Note: the PDK is modified. The flow below ran on ASAP7 with modified .lib files, in which the cells' delays, pin capacitances and power were randomly rescaled. The results are therefore not those of the original ASAP7. The other PDK files (.lef, .gds, wire RC) are unchanged.

$ cat config.mk
export PLATFORM = asap7
export DESIGN_NAME = simon_ti_host_seq
export DESIGN_NICKNAME = d
export VERILOG_FILES = /design/src/rtl/simon_ti_host_seq.sv
export SDC_FILE = /design/constraint.sdc
export NUM_CORES = 1
export LEC_CHECK = 0
export ABC_AREA = 1
export BC_NLDM_LIB_FILES = /design/modified/asap7sc7p5t_AO_RVT_FF_nldm_211120.lib /design/modified/asap7sc7p5t_INVBUF_RVT_FF_nldm_220122.lib /design/modified/asap7sc7p5t_OA_RVT_FF_nldm_211120.lib /design/modified/asap7sc7p5t_SIMPLE_RVT_FF_nldm_211120.lib /design/modified/asap7sc7p5t_SEQ_RVT_FF_nldm_220123.lib
export BUFFER_PORTS_ARGS = -buffer_cell BUFx2_ASAP7_75t_R
export CORE_MARGIN = 0.75
export CORE_UTILIZATION = 45
export CORNER = BC
export CTS_CLUSTER_SIZE = 30
export DETAILED_ROUTE_END_ITERATION = 12
export HOLD_SLACK_MARGIN = 2.0
export PLACE_DENSITY = 0.69
export SETUP_SLACK_MARGIN = 15.0
export SLEW_MARGIN = 15
export SYNTH_ARGS = -nofsm -noshare
export SYNTH_HDL_FRONTEND = slang
export SYNTH_SLANG_ARGS = --single-unit
$ cat constraint.sdc
# times in ps, capacitances in fF
create_clock -name CLK -period 1782 [get_ports CLK]
set_input_delay 267.3 -clock CLK [delete_from_list [all_inputs] [get_ports CLK]]
set_output_delay 267.3 -clock CLK [all_outputs]
set_load 2 [all_outputs]
$ cat src/rtl/simon_ti_host_seq.sv
// -----------------------------------------------------------------------------
// simon_ti_host_seq
//
// Host-side sequencer for the two-share threshold-implementation bit-serial
// SIMON core. It gathers the shared input block (plaintext and key shares)
// from 32-bit host writes and issues a single-cycle load strobe once the core
// is idle. It then waits for the core's valid flag, captures the result and
// hands it back to the host as a sequence of 32-bit reads, MSB word first.
//
// Optional feature: define SIMON_HOST_TIMEOUT_EN to bound the wait for
// core_dvld to TIMEOUT cycles. On expiry, err is set and the block returns
// to FILL. Without the macro the wait is unbounded and err is tied to 0.
//
// Ports
//   CLK, RST   clock (rising edge), asynchronous active-high reset
//   wr_en      host write strobe; taken only while wr_rdy=1
//   wr_data    host write word
//   wr_rdy     high while the input block is being filled
//   rd_en      host read pop; taken only while rd_vld=1
//   rd_data    result word currently presented to the host
//   rd_vld     high while result words are available
//   err        sticky timeout flag; cleared by the next accepted write
//   core_din   core Din bus (held stable from ARM until the next write)
//   core_drdy  core Drdy single-cycle load strobe
//   core_en    core EN; 0 in reset, 1 from the first edge after reset
//   core_dout  core Dout bus
//   core_dvld  core Dvld flag
//   core_bsy   core BSY flag; no load is strobed while it is high
// -----------------------------------------------------------------------------
module simon_ti_host_seq #(
  parameter int DIN_W   = 768,
  parameter int DOUT_W  = 128,
  parameter int WORD_W  = 32,
  parameter int TIMEOUT = 4096
) (
  input  logic              CLK,
  input  logic              RST,
  input  logic              wr_en,
  input  logic [WORD_W-1:0] wr_data,
  output logic              wr_rdy,
  input  logic              rd_en,
  output logic [WORD_W-1:0] rd_data,
  output logic              rd_vld,
  output logic              err,
  output logic [DIN_W-1:0]  core_din,
  output logic              core_drdy,
  output logic              core_en,
  input  logic [DOUT_W-1:0] core_dout,
  input  logic              core_dvld,
  input  logic              core_bsy
);

  localparam int NW_IN  = DIN_W / WORD_W;
  localparam int NW_OUT = DOUT_W / WORD_W;
  localparam int WC_W   = (NW_IN  > 1) ? $clog2(NW_IN)  : 1;
  localparam int RC_W   = (NW_OUT > 1) ? $clog2(NW_OUT) : 1;

  // Elaboration-time guard on the geometry; the timeout counter is 16 bits.
  if ((DIN_W % WORD_W) != 0 || (DOUT_W % WORD_W) != 0 ||
      TIMEOUT < 1 || TIMEOUT > 65535) begin : g_param_chk
    $error("simon_ti_host_seq: illegal parameter combination");
  end

  typedef enum logic [2:0] {FILL, ARM, PULSE, WAIT, DONE} state_t;

  state_t            state, state_nxt;
  logic [WC_W-1:0]   wcnt;
  logic [RC_W-1:0]   rcnt;
  logic [DOUT_W-1:0] result;
  logic              wr_acc, rd_acc, last_w, last_r, tmo;

  // Transfers are only honoured in the state that advertises them.
  assign wr_acc = wr_en && (state == FILL);
  assign rd_acc = rd_en && (state == DONE);
  assign last_w = (wcnt == WC_W'(NW_IN - 1));
  assign last_r = (rcnt == RC_W'(NW_OUT - 1));

  // NOTE: every always_comb output gets a default before the case, so no path
  // leaves it unassigned and no latch is inferred.
  always_comb begin
    state_nxt = state;
    unique case (state)
      FILL:    if (wr_acc && last_w) state_nxt = ARM;
      ARM:     if (!core_bsy)        state_nxt = PULSE;
      PULSE:                         state_nxt = WAIT;
      WAIT: begin
        if (core_dvld)               state_nxt = DONE;
        else if (tmo)                state_nxt = FILL;
      end
      DONE:    if (rd_acc && last_r) state_nxt = FILL;
      default:                       state_nxt = FILL;
    endcase
  end

  // NOTE: sequential state uses non-blocking assignments so every register
  // samples pre-edge values regardless of statement order.
  always_ff @(posedge CLK or posedge RST) begin
    if (RST) state <= FILL;
    else     state <= state_nxt;
  end

  // NOTE: core_din and result are ordinary flops with defined reset values
  // seen by the core and host, so they take the async reset like any other
  // control register (unlike a RAM array, which would be left unreset).
  always_ff @(posedge CLK or posedge RST) begin
    if (RST) begin
      wcnt     <= '0;
      rcnt     <= '0;
      core_din <= '0;
      result   <= '0;
      core_en  <= 1'b0;
    end else begin
      core_en <= 1'b1;
      if (wr_acc) begin
        core_din[DIN_W-1-int'(wcnt)*WORD_W -: WORD_W] <= wr_data;
        wcnt <= last_w ? '0 : wcnt + 1'b1;
      end
      if (state == WAIT && core_dvld) begin
        result <= core_dout;
        rcnt   <= '0;
      end else if (rd_acc) begin
        rcnt <= last_r ? '0 : rcnt + 1'b1;
      end
    end
  end

`ifdef SIMON_HOST_TIMEOUT_EN
  logic [15:0] tcnt;
  logic        err_q;

  // tcnt counts completed WAIT cycles without core_dvld; it idles at 0
  // outside WAIT so every wait starts from a fresh budget.
  assign tmo = (tcnt == 16'(TIMEOUT - 1));
  assign err = err_q;

  always_ff @(posedge CLK or posedge RST) begin
    if (RST) begin
      tcnt  <= '0;
      err_q <= 1'b0;
    end else begin
      if (state == WAIT && !core_dvld) tcnt <= tcnt + 16'd1;
      else                             tcnt <= '0;
      if (state == WAIT && !core_dvld && tmo) err_q <= 1'b1;
      else if (wr_acc)                        err_q <= 1'b0;
    end
  end
`else
  assign tmo = 1'b0;
  assign err = 1'b0;
`endif

  assign wr_rdy    = (state == FILL);
  assign rd_vld    = (state == DONE);
  assign core_drdy = (state == PULSE);
  assign rd_data   = result[DOUT_W-1-int'(rcnt)*WORD_W -: WORD_W];

endmodule
$ cat asap7_excerpts/config.mk
# Some lines of asap7/config.mk
# A value set with ?= is a default, which the design's own settings replace.
export DONT_USE_CELLS          = *x1p*_ASAP7* *xp*_ASAP7*
export DONT_USE_CELLS          += SDF* ICG*
export IO_PLACER_H             ?= M4
export IO_PLACER_V             ?= M5
export MIN_ROUTING_LAYER       ?= M2
export MIN_CLK_ROUTING_LAYER   ?= M4
export MAX_ROUTING_LAYER       ?= M7
$ cat asap7_excerpts/tech.lef
# Some lines of asap7/lef/asap7_tech_1x_201209.lef
LAYER M1
  TYPE ROUTING ;
  DIRECTION VERTICAL ;
  PITCH 0.036 ;
  WIDTH 0.018 ;
END M1
LAYER M2
  TYPE ROUTING ;
  DIRECTION HORIZONTAL ;
  WIDTH 0.018 ;
  PITCH 0.045 0.036 ;
END M2
LAYER M3
  TYPE ROUTING ;
  DIRECTION VERTICAL ;
  PITCH 0.036 ;
  WIDTH 0.018 ;
END M3
LAYER M4
  TYPE ROUTING ;
  DIRECTION HORIZONTAL ;
  PITCH 0.048 ;
  WIDTH 0.024 ;
END M4
LAYER M5
  TYPE ROUTING ;
  DIRECTION VERTICAL ;
  PITCH 0.048 ;
  WIDTH 0.024 ;
END M5
LAYER M6
  TYPE ROUTING ;
  DIRECTION HORIZONTAL ;
  PITCH 0.064 ;
  WIDTH 0.032 ;
END M6
LAYER M7
  TYPE ROUTING ;
  DIRECTION VERTICAL ;
  PITCH 0.064 ;
  WIDTH 0.032 ;
  TYPE ROUTING ;
  DIRECTION VERTICAL ;
END M7
# Some lines of asap7/lef/asap7sc7p5t_28_R_1x_220121a.lef
SITE asap7sc7p5t
  CLASS CORE ;
  SIZE 0.054 BY 0.270 ;
END asap7sc7p5t
$ cat asap7_excerpts/setRC.tcl
# Some lines of asap7/setRC.tcl
# Resistance in kohm and capacitance in fF, per um of wire. Final timing uses extracted values instead.
set_layer_rc -layer M2 -resistance 4.62311E-02 -capacitance 1.84542E-01
set_layer_rc -layer M3 -resistance 3.63251E-02 -capacitance 1.53955E-01
set_layer_rc -layer M4 -resistance 2.03083E-02 -capacitance 1.89434E-01
set_layer_rc -layer M5 -resistance 1.93005E-02 -capacitance 1.71593E-01
set_layer_rc -layer M6 -resistance 1.18619E-02 -capacitance 1.76146E-01
set_layer_rc -layer M7 -resistance 1.25311E-02 -capacitance 1.47030E-01
set_wire_rc -signal -resistance 3.23151E-02 -capacitance 1.73323E-01
set_wire_rc -clock -resistance 5.13971E-02 -capacitance 1.44549E-01
$ cat asap7_excerpts/modified/cells.lib
/* Modified .lib (not the original ASAP7 values) */
/* Excerpt of the modified library that the flow read. Cells: for some kinds of gate, the type with
   the most total area after synthesis of run 1. Some cells of the worst setup path after layout of
   run 1 are included. Some of that path's arcs have their delay table, with only the index points
   near the path's slews and loads. Of an arc's conditions, only those that set its delay on the
   path are kept. Further tables are examples, with their first few index points only. Units and
   nominal conditions, the same in each file, are given once. Other cells, attributes and tables are
   omitted. */
/* /design/modified/asap7sc7p5t_AO_RVT_FF_nldm_211120.lib (modified) */
library (asap7sc7p5t_AO_RVT_FF_nldm_211120) {
  delay_model : table_lookup;
  capacitive_load_unit (1,ff);
  leakage_power_unit : "1pW";
  time_unit : "1ps";
  voltage_unit : "1V";
  nom_voltage : 0.77;
  lu_table_template (delay_template_7x7_x1) {
    variable_1 : input_net_transition;
    variable_2 : total_output_net_capacitance;
  }
  power_lut_template (power_template_7x7_x1) {
    variable_1 : input_transition_time;
    variable_2 : total_output_net_capacitance;
  }
  cell (AO21x1_ASAP7_75t_R) {
    area : 0.08748;
    leakage_power () {
      value : 63.9718;
    }
    pin (Y) {
      direction : output;
      function : "(A1 * A2) + (B)";
      timing () {
        related_pin : "B";
        timing_sense : positive_unate;
        timing_type : combinational;
        when : "(!A1 * A2)";
        cell_fall (delay_template_7x7_x1) {
          index_1 ("5, 10, 20, 40, 80, 160");
          index_2 ("0.72, 1.44");
          values ( \
            "14.836, 16.9972", \
            "15.9397, 18.1025", \
            "18.0074, 20.1917", \
            "21.2004, 23.4681", \
            "25.9687, 28.3451", \
            "33.4332, 36.0344" \
          );
        }
      }
      internal_power () {
        related_pin : "B";
        when : "(!A1 * !A2)";
        rise_power (power_template_7x7_x1) {
          index_1 ("5, 10, 20");
          index_2 ("0.72, 1.44, 2.88");
          values ( \
            "0.179371, 0.187809, 0.195127", \
            "0.170758, 0.177702, 0.185276", \
            "0.165715, 0.172009, 0.180009" \
          );
        }
      }
    }
    pin (A1) {
      direction : input;
      capacitance : 0.483606;
      rise_capacitance : 0.483606;
      fall_capacitance : 0.477046;
    }
    pin (A2) {
      direction : input;
      capacitance : 0.494655;
      rise_capacitance : 0.494655;
      fall_capacitance : 0.494521;
    }
    pin (B) {
      direction : input;
      capacitance : 0.494881;
      rise_capacitance : 0.488918;
      fall_capacitance : 0.494881;
    }
  }
}
/* /design/modified/asap7sc7p5t_INVBUF_RVT_FF_nldm_220122.lib (modified) */
library (asap7sc7p5t_INVBUF_RVT_FF_nldm_211120) {
  lu_table_template (delay_template_7x7_x1) {
    variable_1 : input_net_transition;
    variable_2 : total_output_net_capacitance;
  }
  cell (BUFx2_ASAP7_75t_R) {
    area : 0.0729;
    leakage_power () {
      value : 47.8382;
    }
    pin (Y) {
      direction : output;
      function : "A";
      timing () {
        related_pin : "A";
        timing_sense : positive_unate;
        timing_type : combinational;
        cell_rise (delay_template_7x7_x1) {
          index_1 ("5, 10, 20");
          index_2 ("1.44, 2.88");
          values ( \
            "10.7797, 12.7225", \
            "12.075, 14.0128", \
            "14.3705, 16.2962" \
          );
        }
      }
    }
    pin (A) {
      direction : input;
      capacitance : 0.628976;
      rise_capacitance : 0.628976;
      fall_capacitance : 0.62861;
    }
  }
  cell (INVx1_ASAP7_75t_R) {
    area : 0.04374;
    leakage_power () {
      value : 36.5301;
    }
    pin (Y) {
      direction : output;
      function : "!A";
      timing () {
        related_pin : "A";
        timing_sense : negative_unate;
        timing_type : combinational;
        cell_fall (delay_template_7x7_x1) {
          index_1 ("80, 160");
          index_2 ("11.52, 23.04, 46.08");
          values ( \
            "44.5494, 67.298, 112.28", \
            "58.3283, 87.9068, 133.824" \
          );
        }
      }
    }
    pin (A) {
      direction : input;
      capacitance : 0.731576;
      rise_capacitance : 0.731535;
      fall_capacitance : 0.731576;
    }
  }
}
/* /design/modified/asap7sc7p5t_OA_RVT_FF_nldm_211120.lib (modified) */
library (asap7sc7p5t_OA_RVT_FF_nldm_211120) {
  lu_table_template (delay_template_7x7_x1) {
    variable_1 : input_net_transition;
    variable_2 : total_output_net_capacitance;
  }
  cell (OAI22x1_ASAP7_75t_R) {
    area : 0.1458;
    leakage_power () {
      value : 105.669;
    }
    pin (Y) {
      direction : output;
      function : "(!A1 * !A2) + (!B1 * !B2)";
      timing () {
        related_pin : "A1";
        timing_sense : negative_unate;
        timing_type : combinational;
        cell_rise (delay_template_7x7_x1) {
          index_1 ("5, 10");
          index_2 ("0.72, 1.44, 2.88");
          values ( \
            "6.74737, 8.5503, 12.0269", \
            "7.7438, 9.54144, 13.0607" \
          );
        }
      }
    }
    pin (A1) {
      direction : input;
      capacitance : 1.08985;
      rise_capacitance : 1.07497;
      fall_capacitance : 1.08985;
    }
    pin (A2) {
      direction : input;
      capacitance : 1.21502;
      rise_capacitance : 1.21502;
      fall_capacitance : 1.21415;
    }
    pin (B1) {
      direction : input;
      capacitance : 1.00499;
      rise_capacitance : 1.00374;
      fall_capacitance : 1.00499;
    }
    pin (B2) {
      direction : input;
      capacitance : 1.13683;
      rise_capacitance : 1.13683;
      fall_capacitance : 1.12186;
    }
  }
}
/* /design/modified/asap7sc7p5t_SIMPLE_RVT_FF_nldm_211120.lib (modified) */
library (asap7sc7p5t_SIMPLE_RVT_FF_nldm_250407) {
  lu_table_template (delay_template_7x7) {
    variable_1 : input_net_transition;
    variable_2 : total_output_net_capacitance;
  }
  power_lut_template (power_template_7x7) {
    variable_1 : input_transition_time;
    variable_2 : total_output_net_capacitance;
  }
  cell (AND3x1_ASAP7_75t_R) {
    area : 0.08748;
    cell_leakage_power : 73.5098;
    leakage_power () {
      value : 73.5098;
    }
    pin (Y) {
      direction : output;
      function : "(A * B * C)";
      timing () {
        related_pin : "A";
        timing_sense : positive_unate;
        timing_type : combinational;
        cell_rise (delay_template_7x7) {
          index_1 ("5, 10, 20");
          index_2 ("0.72, 1.44, 2.88");
          values ( \
            "10.743, 12.4891, 15.4705", \
            "11.5995, 13.3358, 16.3126", \
            "13.2972, 15.0426, 18.0288" \
          );
        }
      }
      internal_power () {
        related_pin : "C";
        rise_power (power_template_7x7) {
          index_1 ("5, 10");
          index_2 ("0.72, 1.44, 2.88");
          values ( \
            "0.459899, 0.472388, 0.487459", \
            "0.446338, 0.458692, 0.47381" \
          );
        }
      }
    }
    pin (A) {
      direction : input;
      capacitance : 0.659855;
      rise_capacitance : 0.658946;
      fall_capacitance : 0.659855;
    }
    pin (B) {
      direction : input;
      capacitance : 0.618571;
      rise_capacitance : 0.618571;
      fall_capacitance : 0.607289;
    }
    pin (C) {
      direction : input;
      capacitance : 0.651871;
      rise_capacitance : 0.651871;
      fall_capacitance : 0.639813;
    }
  }
  cell (NAND2x1_ASAP7_75t_R) {
    area : 0.08748;
    cell_leakage_power : 40.8928;
    leakage_power () {
      value : 40.8928;
    }
    pin (Y) {
      direction : output;
      function : "(!A) + (!B)";
      timing () {
        related_pin : "A";
        timing_sense : negative_unate;
        timing_type : combinational;
        cell_rise (delay_template_7x7) {
          index_1 ("10, 20, 40");
          index_2 ("0.72, 1.44, 2.88");
          values ( \
            "10.0516, 12.2068, 16.3997", \
            "13.1549, 15.7193, 20.0775", \
            "17.647, 20.9427, 26.6213" \
          );
        }
      }
    }
    pin (A) {
      direction : input;
      capacitance : 1.0574;
      rise_capacitance : 1.0574;
      fall_capacitance : 1.0244;
    }
    pin (B) {
      direction : input;
      capacitance : 1.05894;
      rise_capacitance : 1.05736;
      fall_capacitance : 1.05894;
    }
  }
  cell (NOR2x1_ASAP7_75t_R) {
    area : 0.08748;
    cell_leakage_power : 49.084;
    leakage_power () {
      value : 49.084;
    }
    pin (Y) {
      direction : output;
      function : "(!A * !B)";
      timing () {
        related_pin : "A";
        timing_sense : negative_unate;
        timing_type : combinational;
        cell_rise (delay_template_7x7) {
          index_1 ("5, 10");
          index_2 ("0.72, 1.44, 2.88");
          values ( \
            "5.97205, 7.63477, 10.8868", \
            "7.04476, 8.76055, 12.0289" \
          );
        }
      }
    }
    pin (A) {
      direction : input;
      capacitance : 0.91513;
      rise_capacitance : 0.88431;
      fall_capacitance : 0.91513;
    }
    pin (B) {
      direction : input;
      capacitance : 0.92752;
      rise_capacitance : 0.92752;
      fall_capacitance : 0.925873;
    }
  }
  cell (TIEHIx1_ASAP7_75t_R) {
    area : 0.04374;
    cell_leakage_power : 1.02917;
    leakage_power () {
      value : 1.02917;
    }
    pin (H) {
      direction : output;
      function : "1";
    }
  }
  cell (XOR2x2_ASAP7_75t_R) {
    area : 0.16038;
    cell_leakage_power : 85.1688;
    leakage_power () {
      value : 85.1688;
    }
    pin (Y) {
      direction : output;
      function : "(A * !B) + (!A * B)";
      timing () {
        related_pin : "A";
        timing_sense : non_unate;
        timing_type : combinational;
        cell_rise (delay_template_7x7) {
          index_1 ("5, 10, 20");
          index_2 ("1.44, 2.88, 5.76");
          values ( \
            "15.7255, 17.4855, 20.4814", \
            "16.7244, 18.4872, 21.4825", \
            "18.4616, 20.2259, 23.2231" \
          );
        }
      }
    }
    pin (A) {
      direction : input;
      capacitance : 1.09541;
      rise_capacitance : 1.01059;
      fall_capacitance : 1.09541;
    }
    pin (B) {
      direction : input;
      capacitance : 1.18991;
      rise_capacitance : 1.18991;
      fall_capacitance : 1.18272;
    }
  }
}
/* /design/modified/asap7sc7p5t_SEQ_RVT_FF_nldm_220123.lib (modified) */
library (asap7sc7p5t_SEQ_RVT_FF_nldm_220123) {
  lu_table_template (delay_template_7x7) {
    variable_1 : input_net_transition;
    variable_2 : total_output_net_capacitance;
  }
  power_lut_template (passive_power_template_7x1) {
    variable_1 : input_transition_time;
  }
  cell (DFFASRHQNx1_ASAP7_75t_R) {
    area : 0.37908;
    leakage_power () {
      value : 148.723;
    }
    pin (QN) {
      direction : output;
      function : "IQN";
      timing () {
        related_pin : "CLK";
        timing_sense : non_unate;
        timing_type : rising_edge;
        cell_rise (delay_template_7x7) {
          index_1 ("10, 20");
          index_2 ("23.04, 46.08");
          values ( \
            "89.0179, 140.625", \
            "91.3172, 142.935" \
          );
        }
      }
    }
    pin (CLK) {
      direction : input;
      capacitance : 0.402522;
      rise_capacitance : 0.402522;
      fall_capacitance : 0.402366;
      internal_power () {
        when : "(!D * !RESETN * !SETN * !QN)";
        rise_power (passive_power_template_7x1) {
          index_1 ("5, 10");
          values ( \
            "0.531855, 0.524159" \
          );
        }
      }
    }
    pin (D) {
      direction : input;
      capacitance : 0.498743;
      rise_capacitance : 0.498743;
      fall_capacitance : 0.496409;
    }
    pin (RESETN) {
      direction : input;
      capacitance : 0.642327;
      rise_capacitance : 0.642327;
      fall_capacitance : 0.640242;
    }
    pin (SETN) {
      direction : input;
      capacitance : 0.931568;
      rise_capacitance : 0.929688;
      fall_capacitance : 0.931568;
    }
    ff (IQN,IQNN) {
      clear : "!SETN";
      clocked_on : "CLK";
      next_state : "!D";
      preset : "!RESETN";
    }
  }
}
# results with the modified .lib
# Use of the excerpt's cells after synthesis of run 1
# synth_cell_usage
cell_type	count	total_area_um2
DFFASRHQNx1	907	343.826
AND3x1	582	50.913
AO21x1	579	50.651
INVx1	883	38.622
NOR2x1	273	23.882
BUFx2	245	17.860
OAI22x1	48	6.998
NAND2x1	76	6.648
XOR2x2	2	0.321
TIEHIx1	1	0.044
types not in the excerpt (20)	620	68.030
total	4216	607.796

# Cell delays on the worst setup path of the routed design of run 1
# Extracted parasitics: loads include the wires, and delays are computed at the effective capacitance, not at the whole load.
# layout_path_start
path_kind	register to output
launch_clock_arrival_ps	64.9
# layout_arcs
cell_type	arc	edges	wire_delay_in_ps	in_slew_ps	load_fF	cell_delay_ps
DFFASRHQNx1	CLK->QN	rise->rise	0.0	10.8	24.95	86.2
INVx1	A->Y	rise->fall	7.2	144.5	28.10	86.9
AO21x1	B->Y	fall->fall	17.5	154.4	0.68	32.7
AO21x1	B->Y	fall->fall	0.1	9.5	1.09	16.9
NAND2x1	A->Y	fall->rise	0.1	11.1	1.55	12.8
BUFx2	A->Y	rise->rise	0.3	15.9	2.16	14.3
# layout_path_end
t_arrival_ps	340.2
required_time_ps	1514.7
slack_ps	1174.5

# results with the modified .lib
==> results of run 1 <==
-- worst paths after layout --
check,to,slack (ps),depth (start not counted)
min,core_din[236],32,1
max in group asynchronous,core_din[308],1220,6
max reg2reg,core_din[195],1327,7
min reg2reg,core_din[236],32,1
max,rd_data[0],1175,5
min in group asynchronous,core_din[742],216,2
-- routing by layer --
metal,up-vias,GRT usage,wire [um]
M1,15450,-,-
M2,26040,0.3649,6194
M3,4908,0.2945,8982
M4,708,0.07281,3621
M5,16,0.03930,850
M6,10,0,12
M7,-,0,0
-- cells in the final DEF, fill, tap and decap left out, drive strengths merged --
master,instances
BUF,1066
INV,928
TIEHI,908
DFFASRHQN,907
AO21,840
AND3,585
NOR2,275
AOI21,99
NAND2,81
AND2,57
OAI22,48
AOI22,26
OAI21,20
AND4,12
XOR2,2
NOR3,1
OA21,1
TIELO,1
-- cell families (layout without fill, tap and decap cells) --
| family | count (synthesis) | in the layout |
|---|---|---|
| buffers and inverters | 1260 | 1994 |
| AOI/OAI and AO/OA | 1034 | 1034 |
| and+or+nand+nor | 1011 | 1011 |
| DFF | 907 | 907 |
| other | 2 | 909 |
| xor gates and xnor gates | 2 | 2 |
-- power breakdown --
group	switching, mW	internal [mW]
clock network	0.242	0.257
logic	0.640	0.586
registers	0.126	1.54
total	1.01	2.38
-- final cells by class --
cell class	instances	area (um2)	share of cell area
tie cells	909	39.76	0.05529
clock buffers	67	17.28	0.02403
repair buffers	999	74.55	0.1037
multi-input cells	2047	192.4	0.2675
well taps	338	9.856	0.01371
inverters	921	40.93	0.05691
clock inverters	7	0.5832	0.0008110
flip-flops and latches	907	343.8	0.4781
-- synth_stat cells, drive strengths merged --
| cell type | count | share of area |
|---|---|---|
| OA21 | 1 | 0.00017 |
| XOR2 | 2 | 0.00053 |
| OAI21 | 20 | 0.0038 |
| NAND2 | 81 | 0.012 |
| AND3 | 585 | 0.085 |
| TIELO | 1 | 0.000072 |
| AOI21 | 99 | 0.019 |
| AOI22 | 26 | 0.0062 |
| OAI22 | 48 | 0.012 |
| NOR2 | 275 | 0.040 |
| TIEHI | 1 | 0.000072 |
| AND2 | 57 | 0.0088 |
| INV | 921 | 0.067 |
| DFFASRHQN | 907 | 0.57 |
| NOR3 | 1 | 0.00026 |
| BUF | 339 | 0.051 |
| AO21 | 840 | 0.13 |
| AND4 | 12 | 0.0020 |
-- flip-flops by register name (all words and copies together) (netlist names) --
name and flops:
rcnt 2, state 3, wcnt 5, result 128, core_en 1, core_din 768
-- per-stage QoR --
step,util,setup slack (ps),std cells
2_1_floorplan,-,323.8,5123
3_3_place_gp,0.5230,1215,6117
3_5_place_dp,0.5235,1217,6119
4_1_cts,0.5368,1179,6193
5_1_grt,0.5373,1164,6195
6_report,0.5373,1175,6195
==> impl_results.md, run 1 <==
- Outcome: finished, violations left
- Failing checks: max-slew violations
- FP Rows: 135
- Adder and majority gate portion of the synthesized area: 0
- WL/cell: 3.174 um
- Drt total wl: 19.66 mm
- Die H: 38.25 um
- Crit path buf inv count: 2
- Top-Level Pins: 971
- Total CTS buffers: 42
- Largest net degree at the start of global routing: 178
- Synthesis-stage register bit count: 907
- Fmax: 1.646 GHz
- Max_cap viols: 0
- Slew HR: -0.1686
- XOR/XNOR Fraction of Synth Area: 0.0005277
- Setup crit end kind: output pin
- RR Startpoint: wcnt[3]
- Worst min path class: flip-flop to flip-flop
- GR Overflow Total: 0
- Family with the most delay on the worst path: buffers and inverters
- CTS tree: built
- Post-cts sizing count: 0
- Setup bufs post-CTS: 0
- Max H-tree Level: 2
- Hold_sp: core_din[236]
- Antenna-violating nets left: 0
- CTS clk-pin slew, worst paths: 12 ps
- Routed via count: 47.13k
- Drt via density: 7.607
- Area of the core: 1338 um2
- Warnings from Yosys: 1
- Setup Skew: 6.736 ps
- Worst hold slack: 31.64 ps
- Worst Setup Start Kind: flip-flop
- RSZ-0062 raised after global routing: no
- Area Overhead vs Synth: 18.32%
- Fill cells: 7250
- Final nets: 5993
- First-pass GRT wire length: 27.23 mm
- DR DRC count: 0
- Starting Density: 0.4541
- Skew-Pair Late Insertion Delay: 66 ps
- Die area: 1463 um2
- 1st-iter DRT viols: 1511
- RD Place Congestion: 0.5968
- Leakage: 290.6 nW
- Synthesized instance count: 4216
- Mapped cell area: 607.8 um2
- Total GRT Usage: 0.1553
- Hold_buf cts: 0
- Main combinational cell family by area after synthesis: compound AO/OA/AOI/OAI gates
- Final period utilization: 0.3409
- Sequential fraction of the synthesis area: 0.5657
- CP Class: flip-flop to output pin
- Total Power: 3.393 mW
- Setup_tns: 0 ps
- CTS root buf: BUFx8
- Die Wd: 38.25 um
- Avg Synthesized Cell Area: 0.1442 um2
- WP data arrival: 340 ps
- Post-DP HPWL: 13.28 mm
- Crit Path Max Fanout: 34
- Diodes inserted: 0
- CP peak stage delay: 87 ps
- Slowest cell on crit path: INVx1
- Dpl cell area: 700.6 um2
- DRT Pass-1 Iters: 4
- CTS max path bufs: 3
- Worst slew pin tran: 374.0 ps
- CP required: 1515 ps
- Simple-Gate Fraction of Synth Area: 0.1477
- CTS Sinks: 907
- PD cells: 4719 nW/um2
- Count of cell types in the netlist: 30
- Final Hold Viols: 0
- Port bufs: 969
- Critical Path Most Common Cell: AO21x1
- Number of global-route vias before repair: 39.56k
- Final min period: 607.5 ps
- Fin. max-slew vios: 58
- Share of cells above drive strength 1: 0.2472
- Final instance area: 719.1 um2
- VDD IR-drop max: 1.597 mV
- CP cell instances: INVx1 -> AO21x1 -> AO21x1 -> NAND2x1 -> BUFx2
- Endpoints failing setup: 0
- Compound-cell area share of the yosys netlist: 0.1679
- Critical path origin: rcnt[1]
(Power assumes the default switching activity.)
==> inputs of run 2 (changes only) <==
- clock period: 1782 -> 570 ps (I/O delays scaled with it)
# results with the modified .lib
==> impl_results.md, run 2 (synthesis gave the netlist of run 1 again) <==
- Antenna-violating nets left: 0
- Top Registers: core_din x768, result x128, wcnt x5
- Leakage: 290.7 nW
- WP data arrival: 332 ps
- Setup_tns: 0 ps
- Commonest non-fill, non-tap cells in the layout: 975 x BUFx2, 908 x TIEHIx1, 907 x DFFASRHQNx1, 882 x INVx1, 579 x AO21x1
- Fill cells: 7263
- Max H-tree Level: 2
- CTS clk-pin slew, worst paths: 13 ps
- Die H: 38.25 um
- Placed cells: 6121
- Number of global-route vias before repair: 39.58k
- Drt via density: 7.578
- Port bufs: 969
- Critical path origin: rcnt[1]
- Total GRT Usage: 0.1552
- RD Place Congestion: 0.5969
- Total CTS buffers: 42
- Die Wd: 38.25 um
- VDD IR-drop max: 4.629 mV
- M4 wire len: 3.560 mm
- Max_cap viols: 0
- Largest Register: core_din
- Total Power: 10.53 mW
- Endpoints failing setup: 0
- Post-cts sizing count: 0
- CTS max path bufs: 3
- Final cell count without fillers: 6197
- Finished Core Util: 0.5374
- Setup Skew: 7.858 ps
- CTS tree: built
- Fmax: 2.394 GHz
- Die area: 1463 um2
- Final nets: 5995
- GR Overflow Total: 0
- Worst hold slack: 25.23 ps
- RSZ-0062 raised after global routing: no
- Largest net degree at the start of global routing: 157
- Reg2Reg Depth: 5
- Top-Level Pins: 971
- Post-DP HPWL: 13.36 mm
- Largest register FFs: 768
- Internal reg-to-reg setup slack: 210 ps
- Worst slew pin tran: 255.5 ps
- Drt total wl: 19.70 mm
- Slew HR: 0.2014
- Starting Density: 0.4541
- Skew-Pair Late Insertion Delay: 68 ps
- DR DRC count: 0
- Final instance area: 719.3 um2
- First-pass GRT wire length: 27.20 mm
- Crit path to: rd_data[1]
- Final Hold Viols: 0
- Share of cells above drive strength 1: 0.2475
- PD cells: 14640 nW/um2
- CTS Sinks: 907
- Hold_buf cts: 0
- WL/cell: 3.178 um
- Worst Setup Slack, final: 152.3 ps
- Final period utilization: 0.7327
- Routed via count: 46.96k
- Pre-CTS setup slack: 221.2 ps
- Final min period: 417.7 ps
- Dpl cell area: 701.3 um2
- RR Startpoint: wcnt[4]
- CP Class: flip-flop to output pin
- M2 wire length: 6.242 mm
- Fin. max-slew vios: 0
- Setup bufs post-CTS: 0
- 1st-iter DRT viols: 1352
- Area of the core: 1338 um2
- Worst min path class: input pin to asynchronous set/reset pin
- Commonest non-fill, non-tap cell in the layout: BUFx2
- CTS root buf: BUFx8
- DRT Pass-1 Iters: 4
- Setup crit end kind: output pin
- Crit Path Max Fanout: 34
- Outcome: finished clean
- Uppermost layer routed: M7
- FP Rows: 135
- Diodes inserted: 0
- Routed wl M3: 9.035 mm
- CP required: 485 ps
- Worst Setup Start Kind: flip-flop
- Area Overhead vs Synth: 18.34%
- Worst r2r dst: core_din[92]
run 2: how the worst min path moves through the flow:
stage	start	to	cells past startpoint
floorplan	core_din[225]	core_din[225]	1
global placement	core_din[253]	core_din[253]	1
detailed placement	core_din[737]	core_din[737]	1
CTS	core_dout[107]	result[107]	2
global route	core_dout[60]	result[60]	2
finish	RST	core_din[654]	2
run 2: metal layers:
layer	GRT usage	vias to the layer above
M1	-	15450
M2	0.3580	25960
M3	0.2971	4828
M4	0.07553	715
M5	0.03962	10
M6	0	4
M7	0	-
run 2: final cells by class:
cell class | instances | area (um2) | share of cell area
Sequential cell | 907 | 343.8 | 0.4780
Multi-Input combinational cell | 2047 | 192.4 | 0.2674
Timing Repair Buffer | 1001 | 75.07 | 0.1044
Inverter | 921 | 41.04 | 0.05706
Tie cell | 909 | 39.76 | 0.05528
Clock buffer | 61 | 15.28 | 0.02124
Tap cell | 338 | 9.856 | 0.01370
Clock inverter | 13 | 2.070 | 0.002878
run 2: report_power, final:
| part | switching [mW] | total, mW | internal, mW |
|---|---|---|---|
| clock network | 0.768 | 1.49 | 0.725 |
| logic | 2.00 | 3.82 | 1.83 |
| registers | 0.397 | 5.22 | 4.82 |
| total | 3.16 | 10.5 | 7.37 |
run 2: worst max-delay path: stages (launching register included):
cell,delay [ps]
DFFASRHQNx1,90
INVx1,85
AO21x1,32
AO21x1,17
NAND2x1,11
BUFx2,14
==> inputs of run 3 (changes only) <==
- ABC_AREA: 1 -> 0
- PLACE_DENSITY: 0.69 -> 0.71
- clock period: 570 -> 345 ps (I/O delays scaled with it)
# results with the modified .lib
==> impl_results.md, run 3 <==
- Setup_tns: 0 ps
- Top cells by instance count after synthesis: 907 x DFFASRHQNx1, 852 x INVx1, 585 x AO21x1
- Largest Register: core_din
- WP data arrival: 256 ps
- PD cells: 27460 nW/um2
- Worst Setup Start Kind: flip-flop
- Top cells by area, synth: DFFASRHQNx1 58%, AO21x1 8.6%, INVx1 6.3%
- CTS clk-pin slew, worst paths: 14 ps
- DRT Pass-1 Iters: 6
- Avg Synthesized Cell Area: 0.1436 um2
- Die Wd: 37.84 um
- Total Power: 19.94 mW
- Slew HR: 0.1704
- Final min period: 308.2 ps
- VDD IR-drop max: 8.035 mV
- Starting Density: 0.4527
- Worst min path class: input pin to flip-flop
- Area of the core: 1313 um2
- GR Overflow Total: 0
- M2 wire length: 5.896 mm
- CP required: 293 ps
- Die H: 37.84 um
- Outcome: finished clean
- Synthesis-stage register bit count: 907
- Area Overhead vs Synth: 22.15%
- CP Class: flip-flop to output pin
- Number of global-route vias before repair: 39.52k
- Count leader, synth: DFFASRHQNx1
- Setup Skew: 12.15 ps
- Routed via count: 46.82k
- Largest register FFs: 768
- Final nets: 6125
- CTS Sinks: 907
- Count of cell types in the netlist: 30
- Worst slew pin tran: 265.5 ps
- Routed wl M3: 8.688 mm
- 1st-iter DRT viols: 1489
- Warnings from Yosys: 1
- Total GRT Usage: 0.1537
- Mapped cell area: 594.3 um2
- Sequential fraction of the synthesis area: 0.5785
- Primary FF master, synth: DFFASRHQNx1
- Fmax: 3.244 GHz
- M4 wire len: 3.488 mm
- Post-synth top area cell: DFFASRHQNx1
- Port bufs: 969
- Post-DP HPWL: 13.11 mm
- CTS tree: built
- Ys async rst share: 1.000
- Skew-Pair Late Insertion Delay: 70 ps
- Final Hold Viols: 0
- Top Registers: core_din x768, result x128, wcnt x5
- RD Place Congestion: 0.5892
- Synthesized instance count: 4138
- Commonest non-fill, non-tap cells in the layout: 1167 x BUFx2, 908 x TIEHIx1, 907 x DFFASRHQNx1, 851 x INVx1, 585 x AO21x1
- Diodes inserted: 0
- RSZ-0062 raised after global routing: no
- Setup bufs post-CTS: 0
- Total CTS buffers: 43
- Top-Level Pins: 971
- Largest net degree at the start of global routing: 114
- Endpoints failing setup: 0
- Max_cap viols: 0
- Drt via density: 7.401
- Drt total wl: 19.00 mm
- Antenna-violating nets left: 0
- Die area: 1432 um2
- Final period utilization: 0.8934
- Setup crit end kind: output pin
- WL/cell: 3.003 um
- CTS max path bufs: 3
- Commonest non-fill, non-tap cell in the layout: BUFx2
- Synth top area share: 0.5785
- Crit Path Max Fanout: 31
- Share of cells above drive strength 1: 0.3100
- FP Rows: 134
- Fin. max-slew vios: 0
- Leakage: 288.9 nW
- DR DRC count: 0
- Max H-tree Level: 2
- First-pass GRT wire length: 26.43 mm
- CTS root buf: BUFx8
[run 3: cell count changes in the layout (fill, tap and decap cells not counted), moves of 37 or more]
cell / before / now
AND2x2: 51 / 94
AND3x1: 577 / 289
AO21x2: 261 / 0
AO32x1: 0 / 38
AOI21x1: 99 / 4
BUFx2: 975 / 1167
BUFx3: 18 / 55
NAND2x1: 76 / 160
NOR2x1: 273 / 200
OA21x2: 1 / 337
OAI22x1: 48 / 0
OR2x2: 0 / 66
OR3x1: 0 / 160
[run 3: cell families after synthesis]
logic type | after synthesis | share of synthesized area
DFF | 907 | 0.5785
AOI/OAI and AO/OA | 1007 | 0.1607
xor gates and xnor gates | 2 | 0.0005397
buffers and inverters | 1218 | 0.1100
other | 2 | 0.0001472
and+or+nand+nor | 1002 | 0.1502
[run 3: path summary, 6_finish.rpt]
kind	cells past startpoint	to	slack [ps]	from
min in group asynchronous	4	core_din[739]	16	RST
hold / removal	3	result[86]	8	core_dout[86]
setup reg to reg	5	core_din[153]	56	wcnt[3]
max in group asynchronous	5	core_din[113]	148	RST
hold reg to reg	1	core_din[95]	32	core_din[95]
setup / recovery	5	rd_data[4]	37	rcnt[0]
[run 3: timing repair]
action | CTS | global route
hold endpoints to repair | 173 | 0
hold buffers | 195 | 0
gates resized for setup | 0 | 0
setup endpoints to repair | 0 | 0
[run 3: critical path, cell delays in order, from the launching register on]
cell and delay (ps):
DFFASRHQNx1 75, BUFx6f 24, NAND2x1 9, OA211x2 26, AO21x1 17, BUFx2 13
[run 3: through the flow]
step                      hold WS, ps  area [um2]  worst slack, ps  utilization  cells
after floorplan                 30.92       634.1            57.65            -   5045
after global placement          31.92       693.6            91.79       0.5283   6054
after detailed placement        32.21       693.6            88.81       0.5283   6054
after CTS                       2.265       725.7            37.52       0.5527   6326
after global routing            3.733       726.0            28.48       0.5530   6327
final                           7.971       726.0            36.77       0.5530   6327
[run 3: cell type report]
cell class | count | area, um2
fillers | 6821 | 586.9
flip-flops and latches | 907 | 343.8
multi-input cells | 2011 | 185.1
repair buffers | 1235 | 92.17
tie cells | 909 | 39.76
inverters | 852 | 37.44
clock buffers | 60 | 15.67
well taps | 336 | 9.798
clock inverters | 17 | 2.216
[run 3: metal layers]
metal  vias up  part of all wire  track usage
M5           6             0.048      0.04351
M7           -                 0            0
M4         660              0.18      0.06635
M1       15590                 -            -
M6           0           0.00042            0
M2       25670              0.31       0.3611
M3        4899              0.46       0.2928
[run 3: report_power, final]
group,switching (mW),total (mW),internal [mW]
clock network,1.29,2.53,1.24
logic,3.71,7.61,3.90
registers,0.755,9.80,9.04
